`src/rtl/mod_exp_ctrl.sv`:
```
// mod_exp_ctrl: left-to-right square-and-multiply sequencer for base^exponent mod N.
// Every modular product is delegated to an external Montgomery multiplier.
// Operands enter the Montgomery domain through r2_mod and leave it with a final MM(x, 1).
module mod_exp_ctrl #(
  parameter int MAX_EXP = 32
) (
  input  logic        clk,
  input  logic        rstn,
  input  logic        sig_start,
  input  logic [7:0]  len,
  input  logic [31:0] base,
  input  logic [31:0] exponent,
  input  logic [5:0]  exp_bits,
  input  logic [31:0] modulus,
  input  logic [31:0] r2_mod,
  output logic        mm_start,
  output logic [7:0]  mm_len,
  output logic [31:0] mm_a,
  output logic [31:0] mm_b,
  output logic [31:0] mm_mod,
  input  logic        mm_end,
  input  logic [31:0] mm_out,
  output logic        busy,
  output logic        module_end,
  output logic [31:0] me_out
);

  localparam logic [5:0]  MAX_BITS = 6'(MAX_EXP);
  localparam logic [31:0] ONE      = 32'd1;

  typedef enum logic [2:0] {
    S_IDLE,
    S_TO_M,
    S_TO_X,
    S_SQUARE,
    S_MULT,
    S_FROM,
    S_DONE
  } state_t;

  state_t      state, state_nxt;

  // Operation context, latched when a start is accepted.
  logic [31:0] base_q;
  logic [31:0] exp_q;
  logic [31:0] r2_q;
  logic [5:0]  ebits_q;
  logic [4:0]  idx;

  // Montgomery-domain working values.
  logic [31:0] m_bar;
  logic [31:0] x_bar;

  // ph_wait: 0 = ISSUE phase, 1 = WAIT phase of the current multiply.
  // skip: set for the first WAIT edge, where the multiplier may still show
  // the module_end of the previous product.
  logic        ph_wait;
  logic        skip;

  logic        accept;
  logic        issue;
  logic        capture;
  logic        idx_dec;
  logic [31:0] op_a;
  logic [31:0] op_b;
  logic [5:0]  ebits_cl;

  // Exponent bit counts beyond the supported width are treated as the maximum.
  function automatic logic [5:0] clamp_bits(input logic [5:0] b);
    return (b > MAX_BITS) ? MAX_BITS : b;
  endfunction

  assign ebits_cl = clamp_bits(exp_bits);

  // Next-state, handshake strobes and operand selection for the current multiply.
  always_comb begin
    state_nxt = state;
    accept    = 1'b0;
    issue     = 1'b0;
    capture   = 1'b0;
    idx_dec   = 1'b0;
    op_a      = '0;
    op_b      = '0;

    case (state)
      S_IDLE: begin
        if (sig_start && !busy) begin
          accept    = 1'b1;
          state_nxt = S_TO_M;
        end
      end
      S_DONE: begin
        state_nxt = S_IDLE;
      end
      default: begin
        if (!ph_wait) begin
          issue = 1'b1;
        end else if (!skip && mm_end) begin
          capture = 1'b1;
        end
      end
    endcase

    case (state)
      S_TO_M: begin
        op_a = base_q;
        op_b = r2_q;
      end
      S_TO_X: begin
        op_a = ONE;
        op_b = r2_q;
      end
      S_SQUARE: begin
        op_a = x_bar;
        op_b = x_bar;
      end
      S_MULT: begin
        op_a = m_bar;
        op_b = x_bar;
      end
      S_FROM: begin
        op_a = x_bar;
        op_b = ONE;
      end
      default: begin
        op_a = '0;
        op_b = '0;
      end
    endcase

    if (capture) begin
      case (state)
        S_TO_M: state_nxt = S_TO_X;
        S_TO_X: state_nxt = (ebits_q != 6'd0) ? S_SQUARE : S_FROM;
        S_SQUARE: begin
          if (exp_q[idx]) begin
            state_nxt = S_MULT;
          end else if (idx == 5'd0) begin
            state_nxt = S_FROM;
          end else begin
            state_nxt = S_SQUARE;
            idx_dec   = 1'b1;
          end
        end
        S_MULT: begin
          if (idx == 5'd0) begin
            state_nxt = S_FROM;
          end else begin
            state_nxt = S_SQUARE;
            idx_dec   = 1'b1;
          end
        end
        S_FROM: state_nxt = S_DONE;
        default: state_nxt = state;
      endcase
    end
  end

  // State register, multiplier handshake, status flags and result register.
  always_ff @(posedge clk) begin
    if (!rstn) begin
      state      <= S_IDLE;
      ph_wait    <= 1'b0;
      skip       <= 1'b0;
      idx        <= '0;
      busy       <= 1'b0;
      module_end <= 1'b0;
      mm_start   <= 1'b0;
      mm_a       <= '0;
      mm_b       <= '0;
      mm_len     <= '0;
      mm_mod     <= '0;
      me_out     <= '0;
    end else begin
      state      <= state_nxt;
      mm_start   <= issue;
      skip       <= issue;
      module_end <= (state == S_DONE);

      if (accept) begin
        busy    <= 1'b1;
        ph_wait <= 1'b0;
        mm_len  <= len;
        mm_mod  <= modulus;
        idx     <= 5'(ebits_cl - 6'd1);
      end else if (state == S_IDLE) begin
        busy <= 1'b0;
      end

      if (issue) begin
        ph_wait <= 1'b1;
        mm_a    <= op_a;
        mm_b    <= op_b;
      end

      if (capture) begin
        ph_wait <= 1'b0;
        if (state == S_FROM) begin
          me_out <= mm_out;
        end
      end

      if (idx_dec) begin
        idx <= idx - 5'd1;
      end
    end
  end

  // Operation context and Montgomery working registers; every value is
  // rewritten before use in each run, so no reset is needed here.
  always_ff @(posedge clk) begin
    if (accept) begin
      base_q  <= base;
      exp_q   <= exponent;
      r2_q    <= r2_mod;
      ebits_q <= ebits_cl;
    end
    if (capture) begin
      case (state)
        S_TO_M:                  m_bar <= mm_out;
        S_TO_X, S_SQUARE, S_MULT: x_bar <= mm_out;
        default: ;
      endcase
    end
  end

endmodule

```
`config.mk`:
```
export PLATFORM = asap7
export DESIGN_NAME = mod_exp_ctrl
export DESIGN_NICKNAME = d
export VERILOG_FILES = /design/src/rtl/mod_exp_ctrl.sv
export SDC_FILE = /design/constraint.sdc
export NUM_CORES = 1
export LEC_CHECK = 0
export BUFFER_PORTS_ARGS = -buffer_cell BUFx2_ASAP7_75t_R
export CAP_MARGIN = 15
export CORE_UTILIZATION = 60
export CORNER = BC
export CTS_CLUSTER_SIZE = 24
export DETAILED_ROUTE_END_ITERATION = 8
export PLACE_DENSITY = 0.9
export SLEW_MARGIN = 25
export SYNTH_ARGS = -nofsm -noshare
export SYNTH_HDL_FRONTEND = slang
export SYNTH_SLANG_ARGS = --single-unit
```
`constraint.sdc`:
```
# times in ps, capacitances in fF
create_clock -name clk -period 660 [get_ports clk]
set_input_delay 99 -clock clk [delete_from_list [all_inputs] [get_ports clk]]
set_output_delay 99 -clock clk [all_outputs]
set_load 1 [all_outputs]
```
`asap7_excerpts/config.mk`:
```
# From asap7/config.mk (excerpt)
# The design's config.mk overrides what is set with ?=.
export DONT_USE_CELLS          = *x1p*_ASAP7* *xp*_ASAP7*
export DONT_USE_CELLS          += SDF* ICG*
export IO_PLACER_H             ?= M4
export IO_PLACER_V             ?= M5
export MIN_ROUTING_LAYER       ?= M2
export MIN_CLK_ROUTING_LAYER   ?= M4
export MAX_ROUTING_LAYER       ?= M7
```
`asap7_excerpts/tech.lef`:
```
# From asap7/lef/asap7_tech_1x_201209.lef (excerpt)
LAYER M1
  TYPE ROUTING ;
  DIRECTION VERTICAL ;
  PITCH 0.036 ;
  WIDTH 0.018 ;
END M1
LAYER M2
  TYPE ROUTING ;
  DIRECTION HORIZONTAL ;
  WIDTH 0.018 ;
  PITCH 0.045 0.036 ;
END M2
LAYER M3
  TYPE ROUTING ;
  DIRECTION VERTICAL ;
  PITCH 0.036 ;
  WIDTH 0.018 ;
END M3
LAYER M4
  TYPE ROUTING ;
  DIRECTION HORIZONTAL ;
  PITCH 0.048 ;
  WIDTH 0.024 ;
END M4
LAYER M5
  TYPE ROUTING ;
  DIRECTION VERTICAL ;
  PITCH 0.048 ;
  WIDTH 0.024 ;
END M5
LAYER M6
  TYPE ROUTING ;
  DIRECTION HORIZONTAL ;
  PITCH 0.064 ;
  WIDTH 0.032 ;
END M6
LAYER M7
  TYPE ROUTING ;
  DIRECTION VERTICAL ;
  PITCH 0.064 ;
  WIDTH 0.032 ;
  TYPE ROUTING ;
  DIRECTION VERTICAL ;
END M7
# From asap7/lef/asap7sc7p5t_28_R_1x_220121a.lef (excerpt)
SITE asap7sc7p5t
  CLASS CORE ;
  SIZE 0.054 BY 0.270 ;
END asap7sc7p5t
```
`asap7_excerpts/setRC.tcl`:
```
# From asap7/setRC.tcl (excerpt)
# kohm/um and fF/um, for estimates until the routed wires are extracted.
set_layer_rc -layer M2 -resistance 4.62311E-02 -capacitance 1.84542E-01
set_layer_rc -layer M3 -resistance 3.63251E-02 -capacitance 1.53955E-01
set_layer_rc -layer M4 -resistance 2.03083E-02 -capacitance 1.89434E-01
set_layer_rc -layer M5 -resistance 1.93005E-02 -capacitance 1.71593E-01
set_layer_rc -layer M6 -resistance 1.18619E-02 -capacitance 1.76146E-01
set_layer_rc -layer M7 -resistance 1.25311E-02 -capacitance 1.47030E-01
set_wire_rc -signal -resistance 3.23151E-02 -capacitance 1.73323E-01
set_wire_rc -clock -resistance 5.13971E-02 -capacitance 1.44549E-01
```
`asap7_excerpts/cells.lib`:
```
/* Parts of the Liberty data used for synthesis and timing (excerpt, values as in the source).
   Cells: for some kinds of gate, the type with the most instances after synthesis (run 1). It also
   covers part of the worst setup path after layout (run 1). Some of that path's arcs have their
   delay table, in full. Of an arc's conditions, only those that set its delay on the path are kept.
   Further tables are examples, with their first few index points only. All files have the units and
   conditions of the first. Other cells, attributes and tables are omitted. */
/* asap7/lib/NLDM/asap7sc7p5t_AO_RVT_FF_nldm_211120.lib.gz */
library (asap7sc7p5t_AO_RVT_FF_nldm_211120) {
  delay_model : table_lookup;
  capacitive_load_unit (1,ff);
  leakage_power_unit : "1pW";
  time_unit : "1ps";
  voltage_unit : "1V";
  nom_temperature : 0;
  nom_voltage : 0.77;
  operating_conditions (PVT_0P77V_0C) {
    process : 1;
    temperature : 0;
    voltage : 0.77;
  }
  lu_table_template (delay_template_7x7_x1) {
    variable_1 : input_net_transition;
    variable_2 : total_output_net_capacitance;
  }
  cell (AO21x1_ASAP7_75t_R) {
    area : 0.08748;
    leakage_power () {
      value : 82.0151;
    }
    pin (Y) {
      direction : output;
      function : "(A1 * A2) + (B)";
    }
    pin (A1) {
      direction : input;
      capacitance : 0.620008;
    }
    pin (A2) {
      direction : input;
      capacitance : 0.634173;
    }
    pin (B) {
      direction : input;
      capacitance : 0.634463;
    }
  }
  cell (AOI211x1_ASAP7_75t_R) {
    area : 0.17496;
    pin (Y) {
      direction : output;
      function : "(!A1 * !B * !C) + (!A2 * !B * !C)";
      timing () {
        related_pin : "B";
        timing_sense : negative_unate;
        timing_type : combinational;
        when : "(!A1 * A2 * !C)";
        cell_rise (delay_template_7x7_x1) {
          index_1 ("5, 10, 20, 40, 80, 160, 320");
          index_2 ("0.72, 1.44, 2.88, 5.76, 11.52, 23.04, 46.08");
          values ( \
            "9.34377, 12.1395, 17.6404, 28.5354, 50.2681, 93.6737, 180.503", \
            "10.4852, 13.2972, 18.8207, 29.7336, 51.4898, 94.9293, 181.749", \
            "12.3582, 15.5187, 21.1629, 32.1186, 53.8118, 97.3441, 184.162", \
            "15.0348, 18.7888, 25.3818, 36.9332, 58.7543, 102.183, 188.991", \
            "18.7279, 23.4425, 31.3286, 45.1184, 68.4211, 111.756, 198.486", \
            "24.017, 29.9978, 40.1711, 57.068, 84.7081, 131.072, 218.229", \
            "31.5209, 39.2544, 52.1239, 73.6015, 108.132, 162.845, 256.548" \
          );
        }
      }
    }
    pin (A1) {
      direction : input;
      capacitance : 0.91577;
    }
    pin (A2) {
      direction : input;
      capacitance : 0.997;
    }
    pin (B) {
      direction : input;
      capacitance : 0.975073;
    }
    pin (C) {
      direction : input;
      capacitance : 1.05968;
    }
  }
}
/* asap7/lib/NLDM/asap7sc7p5t_INVBUF_RVT_FF_nldm_220122.lib.gz */
library (asap7sc7p5t_INVBUF_RVT_FF_nldm_211120) {
  cell (INVx1_ASAP7_75t_R) {
    area : 0.04374;
    leakage_power () {
      value : 32.6162;
    }
    pin (Y) {
      direction : output;
      function : "!A";
    }
    pin (A) {
      direction : input;
      capacitance : 0.683716;
    }
  }
}
/* asap7/lib/NLDM/asap7sc7p5t_SIMPLE_RVT_FF_nldm_211120.lib.gz */
library (asap7sc7p5t_SIMPLE_RVT_FF_nldm_250407) {
  lu_table_template (delay_template_7x7) {
    variable_1 : input_net_transition;
    variable_2 : total_output_net_capacitance;
  }
  cell (AND3x1_ASAP7_75t_R) {
    area : 0.08748;
    pin (Y) {
      direction : output;
      function : "(A * B * C)";
      timing () {
        related_pin : "A";
        timing_sense : positive_unate;
        timing_type : combinational;
        cell_rise (delay_template_7x7) {
          index_1 ("5, 10, 20, 40, 80, 160, 320");
          index_2 ("0.72, 1.44, 2.88, 5.76, 11.52, 23.04, 46.08");
          values ( \
            "16.0344, 18.6404, 23.0903, 31.0843, 46.3355, 76.5464, 136.823", \
            "17.3127, 19.9042, 24.3472, 32.3537, 47.6155, 77.8285, 138.107", \
            "19.8466, 22.4517, 26.9087, 34.9106, 50.1874, 80.3965, 140.697", \
            "23.2598, 25.891, 30.4629, 38.6268, 53.9673, 84.1819, 144.492", \
            "28.0943, 30.7526, 35.2763, 43.4149, 58.9087, 89.3045, 149.595", \
            "34.8629, 37.6854, 42.2992, 50.426, 65.7889, 96.2693, 156.899", \
            "44.3464, 47.5245, 52.4611, 60.7998, 76.2058, 106.644, 167.15" \
          );
        }
      }
    }
    pin (A) {
      direction : input;
      capacitance : 0.653322;
    }
    pin (B) {
      direction : input;
      capacitance : 0.612447;
    }
    pin (C) {
      direction : input;
      capacitance : 0.645417;
    }
  }
}
/* asap7/lib/NLDM/asap7sc7p5t_SEQ_RVT_FF_nldm_220123.lib */
library (asap7sc7p5t_SEQ_RVT_FF_nldm_220123) {
  power_lut_template (passive_power_template_7x1) {
    variable_1 : input_transition_time;
  }
  cell (DFFHQNx1_ASAP7_75t_R) {
    area : 0.2916;
    leakage_power () {
      value : 150.698;
    }
    pin (QN) {
      direction : output;
      function : "IQN";
    }
    pin (CLK) {
      direction : input;
      capacitance : 0.52201;
      internal_power () {
        when : "(!D * !QN)";
        fall_power (passive_power_template_7x1) {
          index_1 ("5, 10, 20");
          values ( \
            "0.729938, 0.724046, 0.718802" \
          );
        }
      }
    }
    pin (D) {
      direction : input;
      capacitance : 0.62135;
    }
    ff (IQN,IQNN) {
      clocked_on : "CLK";
      next_state : "!D";
    }
  }
}
```
Yosys cells after proc, flatten, opt, wreduce, memory -nomap -nowiden
Cells that the tools add are included.
{ "op_classes": {"n_addsub": 2, "magnitude_cmp": 2, "n_eq_ne": 8, "mux": 29, "bitwise": 1, "reduce_logical": 21} }
{ "ops": {"columns": ["operator", "n"], "rows": [
  ["one-hot mux 32 bit (4 select lines)", 1],
  ["one-hot mux 32 bit (3 select lines)", 1],
  ["2-to-1 mux 1 bit", 15],
  ["2-to-1 mux 3 bit", 5],
  ["one-hot mux 3 bit (5 select lines)", 1],
  ["2-to-1 mux 5 bit", 2],
  ["OR reduction 2 bit", 5],
  ["subtractor 5 x 1 -> 5 bit, second input constant", 2],
  ["== test 3 bit, second input constant", 3],
  ["== test 3 x 2 -> 1 bit, second input constant", 2],
  ["> comparator 6 bit, second input constant", 1],
  ["less-than comparator 5 x 6 -> 1 bit, second input constant", 1],
  ["2-to-1 mux 6 bit", 1],
  ["inequality test 6 x 1 -> 1 bit, second input constant", 1],
  ["one-hot mux 3 bit (2 select lines)", 1],
  ["AND reduction 2 bit", 3],
  ["nonzero test 2 bit", 3],
  ["nonzero test 6 bit", 1],
  ["binary-select mux 1 bit (select 5 bit)", 1],
  ["logical NOT 5 bit", 1],
  ["== test 3 x 1 -> 1 bit, second input constant", 1],
  ["logical NOT 3 bit", 1],
  ["inequality test 3 bit, second input constant", 1],
  ["AND reduction 3 bit", 1],
  ["other kinds (6)", 8]
]} }
{ "totals": {"regBits": 314, "input_bits": 178, "output_inout_bits": 139, "elab_cells": 80} }

Logic depth before layout (Yosys ltp)
Gate-level depths: netlist (run 1).
{ "logic_depth": {"word_depth": 7, "ltp_mapped": 11, "mapped_depth_nobuf": 9} }

Least setup slack after synthesis (run 1)
OpenSTA, ideal clock, no wires.
{ "synth_path": {"kind": "register -> register", "from": "register idx[1]", "to": "register idx[4]", "setup_time_ps": 15.2, "arrival_time_ps": 261.2, "required_ps": 644.8, "setup_slack_ps": 383.7, "stages_incl_launch_ff": 12, "n_path_buf": 2, "period_less_slack_ps": 276.3, "path_cell_list": "DFFHQNx1 BUFx12f BUFx12f NAND2x2 OA211x2 AO21x1 OA211x2 OR4x2 AOI21x1 AND2x4 OA211x2 OA31x2"} }
{ "synth_via": {"elab_chain_cells": 6, "word_cells_on_any_way": 10, "classes_between": "1 x add/sub; 7 x mux; 2 x reduce/logical"} }
{ "synth_rtl": {"columns": ["element", "line_no", "source"], "rows": [
  ["from (decl)", "48", "logic [4:0] idx;"],
  ["from (signal assigned)", "185", "idx <= 5'(ebits_cl - 6'd1);"],
  ["from (signal assigned)", "204", "idx <= idx - 5'd1;"],
  ["binary-select mux 1 bit (select 5 bit) / logical NOT 5 bit (equally long branches)", "136, 138, 146", null],
  ["2-to-1 mux 1 bit, on equally long branches", "136, 138, 146", null],
  ["2-to-1 mux 1 bit", "136", "if (exp_q[idx]) begin"],
  ["one-hot mux 1 bit (2 select lines)", "132", "case (state)"],
  ["2-to-1 mux 1 bit", "131", "if (capture) begin"],
  ["2-to-1 mux 5 bit / nonzero test 2 bit (equally long branches)", null, null]
]} }
Parallel ways exist; a longest one is shown, timed or not. The select of a mux whose other input is x is not followed.
A chain may end at the register's enable or synchronous reset.

Final worst setup path (run 1)
{ "layout_path": {"from": "register state[2]", "to": "register mm_a[7]"} }
{ "layout_via": {"elab_chain_cells": 3, "word_cells_on_any_way": 11, "classes_between": "6 x eq/ne; 2 x mux; 3 x reduce/logical"} }
{ "layout_rtl": {"columns": ["element", "line_no", "source"], "rows": [
  ["from (decl)", "41", "state_t state, state_nxt;"],
  ["from (signal assigned)", "175", "state <= state_nxt;"],
  ["== test 3 bit (tied with other cells)", "104", "case (state)"],
  ["OR reduction 2 bit (no source line)", null, null],
  ["one-hot mux 32 bit (4 select lines) / 2-to-1 mux 1 bit (equally long branches)", "104, 85", null],
  ["to (signal assigned)", "192", "mm_a <= op_a;"],
  ["to (decl)", "18", "output logic [31:0] mm_a,"]
]} }
Parallel ways exist; a longest one is shown, timed or not.

Cells and area after synthesis (run 1), for the excerpt's cell types
{ "synth_cell_usage": {"columns": ["cell_type", "n", "area_um2"], "rows": [
  ["DFFHQNx1", 314, 91.562],
  ["INVx1", 203, 8.879],
  ["AO21x1", 191, 16.709],
  ["AND3x1", 59, 5.161],
  ["AOI211x1", 32, 5.599],
  ["other types (31)", 744, 73.352],
  ["total", 1543, 201.262]
]} }

Slew, load and delay along the final worst setup path (run 1)
With extracted wires. A load is pins plus wire; the timer also models wire resistance, so a delay can differ from the table's value at that load.
{ "layout_path_start": {"kind": "register -> register", "launch_clk_at_ps": 68.3} }
{ "layout_path_arcs": {"columns": ["cell_type", "arc", "edge_in_out", "input_wire_delay_ps", "in_slew_ps", "load_cap_fF", "arc_delay_ps"], "rows": [
  ["DFFHQNx2", "CLK->QN", "rise->fall", 0.0, 12.3, 54.83, 111.8],
  ["INVx1", "A->Y", "fall->rise", 11.7, 162.6, 31.40, 134.7],
  ["AND3x1", "A->Y", "rise->rise", 14.6, 224.3, 1.17, 40.5],
  ["OAI21x1", "A2->Y", "rise->fall", 0.1, 15.0, 0.62, 7.5],
  ["OA211x2", "C->Y", "fall->fall", 0.1, 23.6, 1.16, 32.6],
  ["AOI211x1", "B->Y", "fall->rise", 0.1, 14.3, 0.90, 12.0]
]} }
{ "layout_path_end": {"arrival_time_ps": 434.1, "required_ps": 713.1, "setup_slack_ps": 279.0} }

==> key figures, run 1 <==
Outcome
  – Status: finished, final reports clean

Global routing
  – Overflow after GRT: 0
  – Global route hottest layer: M2
  – Number of global-route vias before repair: about 14,000
  – M2 Resource Use GR: 0.278
  – GR Util M3: 0.255
  – GRT Util Overall: 0.126
  – Largest net degree at the start of global routing: 123
  – First-pass GRT wire length: 6810 um
  – Fraction of M4 tracks used by global routing: 0.0446

STA
  – Max Clock Freq: 2620 MHz
  – Tcrit/Tclk final: 0.577
  – Final hold slack: 35.2 ps
  – Slew Limit Headroom: 0.299
  – Setup violations, final: 0
  – Final hold vios: 0
  – Worst Clk Skew: 4.21 ps
  – Min Clock Period, post-route: 381 ps
  – Worst-margin pin slew: roughly 220 ps
  – RSZ-0062 raised after global routing: no
  – Final Max Tran Viols: 0
  – TNS Setup: 0 ps

Place
  – Post-DP HPWL: ~3000 um
  – Gpl congestion: 0.562
  – Buffers on Ports: 316

Synthesis
  – Async S/R FF share, synth: 0
  – Sequential fraction of the synthesis area: 0.455
  – Largest area contributor in the netlist: DFFHQNx1
  – Mapped Nets: approximately 1,700
  – Area contributors post-synth: DFFHQNx1 (45%), OA211x2 (8.7%), AO21x1 (8.3%)
  – Synthesized flop and latch total: 314
  – Cells after Synth: around 1,500
  – Distinct cell type count after synthesis: 36
  – Synth Flop Type: DFFHQNx1
  – Mapped cell area: 201 um2
  – Share of the synthesized area in the top cell type: 0.455
  – YS warnings: 1
  – Post-Syn Area per Cell: 0.130 um2

Layout
  – Area growth syn-to-layout: 15.0%
  – Antenna cells: 0
  – Nets@finish: ~2,000
  – Fraction of layout cells with a size suffix above 1: 0.379

Clock tree
  – Cts bufs inserted: 36
  – CTS clk-pin slew, worst paths: 12 ps
  – Root Buffer: BUFx4
  – CTS Buffer Depth: 3
  – H-tree levels: 2
  – Clock Latency Late Sink: 69 ps
  – CTS tree: built
  – CTS resizes: 0
  – TritonCTS Sinks: between 300 and 400
  – Cts hold-fix bufs: 0
  – Postcts setup bufs: 0

Worst setup path
  – CP max FO: 66
  – Worst EP required: 713 ps
  – CP arrival: around 430 ps
  – Crit start category: flip-flop
  – Setup Crit Path Kind: flip-flop to flip-flop
  – Type of destination of the critical path: flip-flop

Floorplan
  – Core ar.: 330 um2
  – Die W: slightly above 20 um
  – Initial Util: 0.610
  – Die area: 413 um2
  – Ports: 317
  – Chip Height: 20.3 um
  – Cell row count: 67

Power
  – Max IR drop VDD: around 3400 uV
  – Total power divided by cell area: between 10,000 and 15,000 mW/mm2
  – Pleak: 0.140 uW

Detailed routing
  – Wire per inst: 2.28 um
  – ANT nets after route: 0
  – DR vias: 14,617
  – Vias per cell: 7.50
  – 1st-pass router iterations: 4
  – WL final: 4440 um
  – DRC Markers: 0
  – Starting DRT DRC Count: about 250

Run
  – Max cap viols: 0

Min path
  – Hold/Removal Path Class: flip-flop to flip-flop
-- synth_stat cells (2+ instances only) --
master	number
OA211x2	150
AND4x1	7
BUFx12f	2
OAI22x1	32
BUFx6f	2
AND2x4	2
OR4x1	3
OA21x2	71
AOI21x1	7
AOI211x1	32
BUFx5	2
NAND2x1	82
AO21x1	191
OR2x2	41
NOR2x1	154
AND3x1	59
INVx1	203
AND2x2	11
AO32x1	2
OAI21x1	33
DFFHQNx1	314
OR3x1	13
NAND2x2	2
BUFx2	116
-- sequential cells by signal, indices dropped and copies added, names as in the netlist --
| register | cells |
|---|---|
| base_q | 32 |
| exp_q | 32 |
| m_bar | 32 |
| me_out | 32 |
| mm_a | 32 |
| mm_b | 32 |
| mm_mod | 32 |
| r2_q | 32 |
| x_bar | 32 |
| mm_len | 8 |
| ebits_q | 6 |
| idx | 5 |
| state | 3 |
| busy | 1 |
| module_end | 1 |
| ph_wait | 1 |
| skip | 1 |
-- power by group --
| group | internal (uW) | total (uW) | switching [uW] | leakage, uW |
|---|---|---|---|---|
| Clock | 343 | 594 | 251 | 0.00771 |
| Combinational | 594 | 1090 | 494 | 0.0823 |
| Sequential | 1200 | 1420 | 217 | 0.0495 |
| Total | 2140 | 3100 | 962 | 0.140 |
-- per-stage QoR --
stage	setup slack (ps)	util	power, uW	instance area (um2)	std cells
CTS	288	0.694	3080	229	1941
global route	273	0.701	3190	231	1949
floorplan	384	-	2310	201	1543
finish	279	0.701	3100	231	1949
global placement	269	0.665	2480	220	1878
detailed placement	264	0.666	2510	220	1880
-- critical path, cell delays in order (launching register included) --
cell	delay, ps
DFFHQNx2	112
INVx1	135
AND3x1	40
OAI21x1	7
OA211x2	33
AOI211x1	12
-- metal layers --
layer	routed length, um	share of wire
M5	229	0.052
M4	578	0.13
M6	0	0
M3	2100	0.47
M7	0	0
M2	1530	0.34
-- area by class of cell --
type                    count  area (um2)
fillers                  1556        98.7
flip-flops and latches    314        91.6
multi-input cells         901        91.2
repair buffers            335        26.7
clock buffers              61        9.13
inverters                 204        8.95
well taps                 134        3.91
-- logic make-up (layout without fill, tap and decap cells) --
group                     after synthesis  in the layout  synth area share
buffers and inverters                 328            600            0.0927
and+or+nand+nor                       376            376             0.166
xor gates and xnor gates                2              2           0.00159
AOI/OAI and AO/OA                     523            523             0.285
DFF                                   314            314             0.455
-- path summary, 6_finish.rpt --
| path | cells after the start | start | slack [ps] | endpoint |
|---|---|---|---|---|
| setup / recovery | 5 | state[2]$_SDFFE_PN0P_ | 279 | mm_a[7]$_SDFFE_PN0P_ |
| hold / removal | 1 | ebits_q[4]$_DFFE_PP_ | 35 | ebits_q[4]$_DFFE_PP_ |
| setup reg to reg | 5 | state[2]$_SDFFE_PN0P_ | 279 | mm_a[7]$_SDFFE_PN0P_ |
| hold reg to reg | 1 | ebits_q[4]$_DFFE_PP_ | 35 | ebits_q[4]$_DFFE_PP_ |
-- placed cells by master, fill, tap and decap left out, drive strengths merged --
cell type    n
BUF        396
DFFHQN     314
INV        204
AO21       192
NOR2       154
OA211      150
NAND2       84
OA21        71
AND3        59
OR2         41
OAI21       33
AOI211      32
OAI22       32
OR3         13
AND2        13
AOI21        7
AND4         7
OR4          4
AO32         2
XNOR2        1
OA33         1
XOR2         1
OA22         1
AO22         1
NOR3         1
OA31         1
(Power assumes the default switching activity.)
==> inputs of run 2 (changes only) <==
Settings changed: CORE_UTILIZATION 60 to 51, PLACE_DENSITY 0.9 to 0.82.
Clock period 660 ps to 340 ps, I/O delays scaled along.
==> run 2 against run 1 <==
Net effect: first-iteration DRC count grew 27%; fmax grew 31%; worst hold slack lost 31 ps; power grew 93%.
==> key figures, run 2 (synthesis results as in run 1) <==
STA
  – Worst Clk Skew: 5.07 ps
  – Setup violations, final: 0
  – Final Max Tran Viols: 0
  – Tcrit/Tclk final: 0.856
  – TNS Setup: 0 ps
  – RSZ-0062 raised after global routing: no
  – Final hold vios: 0
  – Worst-margin pin slew: 143 ps
  – Slew Limit Headroom: 0.555
  – Max Clock Freq: 3440 MHz
  – Min Clock Period, post-route: 291 ps

Power
  – Design Power: 5990 uW
  – Max IR drop VDD: between 6000 and 7000 uV
  – Pleak: 0.148 uW
  – Total power divided by cell area: 24,300 mW/mm2

Global routing
  – Number of global-route vias before repair: 14,724
  – GRT Util Overall: 0.120
  – First-pass GRT wire length: 7480 um
  – Largest net degree at the start of global routing: 56
  – Overflow after GRT: 0

Clock tree
  – CTS clk-pin slew, worst paths: ~13 ps
  – Clock Latency Late Sink: around 74 ps
  – CTS Buffer Depth: 3
  – H-tree levels: 2
  – Cts bufs inserted: 37
  – CTS resizes: 0
  – Root Buffer: BUFx4
  – TritonCTS Sinks: around 310
  – CTS tree: built

Detailed routing
  – Vias per cell: ~7.2
  – ANT nets after route: 0
  – DR vias: 15,775
  – 1st-pass router iterations: 4
  – WL final: 4970 um
  – Starting DRT DRC Count: 317
  – Wire per inst: approximately 2.3 um
  – DRC Markers: 0

Layout
  – Nets@finish: between 2,000 and 2,500
  – Cell area after layout: 246 um2
  – Most common cell after layout, fill and taps aside: BUFx2
  – Area growth syn-to-layout: 22.3%
  – Antenna cells: 0
  – Non-Filler Instances: between 2,000 and 2,500
  – Fraction of layout cells with a size suffix above 1: 0.445
  – Commonest cells after routing, fill and taps aside: BUFx2 (527), DFFHQNx1 (312), INVx1 (202), AO21x1 (190), NOR2x1 (154)

Place
  – Buffers on Ports: approximately 320
  – Cell count after placement: roughly 1,900
  – Post-DP HPWL: roughly 3300 um
  – Gpl congestion: between 0.5 and 0.6
  – Placed Instance Area: about 220 um2

Worst setup path
  – Crit path max-delay cell type: DFFHQNx1
  – Type of destination of the critical path: flip-flop
  – Crit start category: flip-flop
  – Number of cells on the critical path: 9
  – Setup Crit Path Kind: flip-flop to flip-flop
  – CP max FO: 9
  – Cell mode on critical path: OA211x2
  – Worst path top cell family by delay: compound AO/OA/AOI/OAI gates
  – CP max stage delay: 60 ps
  – Crit path buf inv count: 0
  – CP arrival: roughly 360 ps
  – Worst EP required: 406 ps
  – Crit-path cells: NOR2x1 > OA211x2 > AO21x1 > OA211x2 > OR4x2 > AOI21x1 > AND2x4 > OA211x2 > OA31x2
  – FF-to-FF path depth: 9

Floorplan
  – Die area: 478 um2
  – Die W: 21.9 um
  – Initial Util: 0.515
  – Ports: 317
  – Chip Height: 21.9 um
  – Cell row count: 73
  – Core ar.: 391 um2

Min path
  – Hold/Removal Path Class: primary input to flip-flop
  – Hold path cells: 3

Outcome
  – Status: finished, final reports clean

Run
  – Max cap viols: 0
==> run 2: final timing paths <==
kind / slack [ps] / from / to
worst max-delay path: 49 / idx[0]$_SDFFE_PN0P_ / idx[4]$_SDFFE_PN0P_
worst min-delay path: 4 / exponent[16] / exp_q[16]$_DFFE_PP_
worst max register to register: 49 / idx[0]$_SDFFE_PN0P_ / idx[4]$_SDFFE_PN0P_
worst min register to register: 35 / ebits_q[4]$_DFFE_PP_ / ebits_q[4]$_DFFE_PP_
==> run 2: per-layer routing <==
| metal | track usage | vias up | wire (um) | part of all wire |
|---|---|---|---|---|
| M7 | 0 | - | 0 | 0 |
| M6 | 0 | 0 | 0 | 0 |
| M5 | 0.0358 | 0 | 242 | 0.049 |
| M4 | 0.0393 | 271 | 531 | 0.11 |
| M3 | 0.246 | 1014 | 2430 | 0.49 |
| M2 | 0.264 | 8395 | 1770 | 0.36 |
| M1 | - | 6095 | - | - |
==> run 2: cell type report <==
class / count / area [um2]
timing repair buffer: 551 / 41.5
tap: 146 / 4.26
inverter: 204 / 8.95
fill: 1824 / 144
sequential: 314 / 91.6
clock inverter: 3 / 0.219
multi-input combinational: 901 / 91.2
clock buffer: 58 / 8.35
==> run 2: where the power goes <==
part           total, uW  internal (uW)  switching, uW
Clock               1100            602            502
Sequential          2740           2340            404
Combinational       2140           1140           1000
==> run 2: metrics by stage <==
| step | setup WS (ps) | utilization | hold WS [ps] |
|---|---|---|---|
| global placement | 51.9 | 0.571 | 34.4 |
| global route | 42.8 | 0.630 | -0.246 |
| CTS | 52.7 | 0.621 | 0.00518 |
| floorplan | 63.7 | - | 33.4 |
| detailed placement | 47.8 | 0.571 | 35.2 |
| finish | 49.1 | 0.630 | 4.07 |
==> run 2: worst min-delay path, stage by stage <==
cell and delay (ps):
BUFx2 11, BUFx2 12, AO21x1 14
==> run 2: timing repair <==
action / CTS / global route
endpoints found under the hold margin: 195 / 50
setup buffers: 0 / 0
hold buffers: 151 / 50
==> inputs of run 3 (changes only) <==
==> constraint.sdc (replaced) <==
# times in ps, capacitances in fF
create_clock -name clk -period 340 [get_ports clk]
set_input_delay 34 -clock clk [delete_from_list [all_inputs] [get_ports clk]]
set_output_delay 34 -clock clk [all_outputs]
set_load 1 [all_outputs]
==> run 3 against run 2 <==
Net effect: combinational power is 14% higher; core utilization grew 4.8 points; power grew 5.8%; routed wire length is 8.0% higher; worst setup slack lost 11 ps; global-route usage up 0.96 points; fmax fell by 3.8%; critical path depth is 3 lower; die area is the same; largest cell class unchanged; highest routed layer unchanged.
==> key figures, run 3 (synthesis results as in run 1) <==
Outcome
  – Status: finished, final reports clean

STA
  – Worst Clk Skew: 4.83 ps
  – Final hold vios: 0
  – Tcrit/Tclk final: 0.889
  – Max Clock Freq: 3310 MHz
  – TNS Setup: 0 ps
  – Worst-margin pin slew: around 140 ps
  – Min Clock Period, post-route: ~300 ps
  – Setup violations, final: 0
  – RSZ-0062 raised after global routing: no
  – Slew Limit Headroom: 0.555
  – Final Max Tran Viols: 0

Floorplan
  – Cell row count: between 70 and 80
  – Die area: 478 um2
  – Ports: 317
  – Core ar.: ~400 um2
  – Initial Util: 0.515
  – Chip Height: 21.9 um
  – Die W: 21.9 um

Worst setup path
  – Crit-path cells: BUFx6f > AND2x4 > BUFx6f > NOR2x1 > AO21x1 > BUFx2
  – Cell mode on critical path: BUFx6f
  – FF-to-FF path depth: 6
  – Worst EP required: 404 ps
  – Crit path max-delay cell type: DFFHQNx2
  – CP arrival: 366 ps
  – Crit start category: flip-flop
  – CP max FO: 55
  – CP max stage delay: 73 ps
  – Type of destination of the critical path: flip-flop
  – Setup Crit Path Kind: flip-flop to flip-flop

Power
  – Flop pwr share: 0.435
  – Combinational share of power: 0.387
  – Pleak: approximately 0.16 uW
  – Total power divided by cell area: roughly 24,000 mW/mm2
  – NetSw: just over 2000 uW
  – Internal power: 4320 uW
  – Clock power share: 0.178
  – Net Sw Frac: 0.318
  – Max IR drop VDD: 6410 uV

Global routing
  – GRT Util Overall: 0.129
  – First-pass GRT wire length: 8100 um
  – Largest net degree at the start of global routing: 56
  – Fraction of M4 tracks used by global routing: 0.0411
  – Overflow after GRT: 0
  – GR Util M3: 0.280
  – M2 Resource Use GR: 0.269
  – Number of global-route vias before repair: 16,295
  – Global route hottest layer: M3

Clock tree
  – Cts hold-fix bufs: 397
  – CTS clk-pin slew, worst paths: 12 ps
  – CTS Buffer Depth: 3
  – Cts bufs inserted: 38
  – Clock Latency Late Sink: 74 ps
  – TritonCTS Sinks: 314
  – H-tree levels: 2
  – CTS tree: built
  – CTS resizes: 0
  – Postcts setup bufs: 0
  – Root Buffer: BUFx4

Layout
  – Commonest cells after routing, fill and taps aside: BUFx2 (778), DFFHQNx1 (312), INVx1 (202), AO21x1 (190), NOR2x1 (154)
  – FF+latch area: 91.6 um2
  – Antenna cells: 0
  – Area growth syn-to-layout: 31.5%
  – Cell area after layout: about 260 um2
  – # fillers: approximately 1,700
  – Area of the multi-input gates: 91.2 um2
  – Nets@finish: 2,439
  – Non-Filler Instances: 2,432
  – Most common cell after layout, fill and taps aside: BUFx2
  – Fraction of layout cells with a size suffix above 1: 0.507

Detailed routing
  – DR vias: 17,150
  – Wire per inst: 2.21 um
  – M4 Wirelength: a little over 600 um
  – Starting DRT DRC Count: 380
  – 1st-pass router iterations: 4
  – M2 Wirelength: around 1700 um
  – Vias per cell: 7.05
  – M3 routed WL: 2750 um
  – DRC Markers: 0
  – WL final: 5370 um
  – ANT nets after route: 0

Place
  – Post-DP HPWL: 3290 um
  – Placed Instance Area: 223 um2
  – Cell count after placement: 1,918
  – Buffers on Ports: 316
  – Gpl congestion: 0.565

Min path
  – Hold/Removal Path Class: primary input to flip-flop
  – Hold path cells: 4

Run
  – Max cap viols: 0
## run 3: cell types whose count changed in the layout (fill, tap and decap cells not counted)
| cell | before | now |
|---|---|---|
| BUFx2 | 527 | 778 |
| BUFx3 | 19 | 23 |
| BUFx8 | 32 | 34 |
| BUFx12 | 2 | 1 |
| BUFx6f | 15 | 14 |
## run 3: final cells by class
| cell class | instances | share of cell area |
|---|---|---|
| clock buffers | 62 | 0.0328 |
| multi-input cells | 901 | 0.345 |
| clock inverters | 3 | 0.000826 |
| flip-flops and latches | 314 | 0.346 |
| well taps | 146 | 0.0161 |
| inverters | 204 | 0.0338 |
| repair buffers | 802 | 0.226 |
## run 3: per-stage QoR
step	total power, uW	util	hold slack, ps	setup slack [ps]
2_1_floorplan	4480	-	33.4	63.7
3_3_place_gp	4830	0.571	34.3	51.9
3_5_place_dp	4860	0.571	34.8	48.0
4_1_cts	6280	0.668	-15.7	53.3
5_1_grt	6510	0.678	-0.462	42.5
6_report	6340	0.678	3.63	37.7
## run 3: path summary, 6_finish.rpt
path | slack [ps] | endpoint | startpoint
hold reg to reg | 35 | ebits_q[4]$_DFFE_PP_ | ebits_q[4]$_DFFE_PP_
hold / removal | 4 | x_bar[20]$_DFFE_PP_ | mm_out[20]
setup / recovery | 38 | r2_q[15]$_DFFE_PP_ | state[2]$_SDFFE_PN0P_
setup reg to reg | 38 | r2_q[15]$_DFFE_PP_ | state[2]$_SDFFE_PN0P_
## run 3: worst max-delay path: cells and delay by family, from the launching register on
kind,cells,cell delay [ps]
buffers and inverters,3,87
flip-flops,1,73
AND/OR/NAND/NOR,2,60
AO/OA/AOI/OAI,1,14
## run 3: power by group through the flow
stage	clock network, uW	logic, uW	registers (uW)
2_1_floorplan	0	1750	2730
6_report	1130	2450	2760
4_1_cts	1130	2400	2750
5_1_grt	1180	2550	2780
3_5_place_dp	0	2070	2790
3_3_place_gp	0	2040	2790
## run 3: metal layers
metal  share of wire  vias to the layer above
M1                 -                     6602
M3              0.51                     1268
M7                 0                        -
M5             0.048                        0
M4              0.12                      292
M2              0.32                     8988
M6                 0                        0
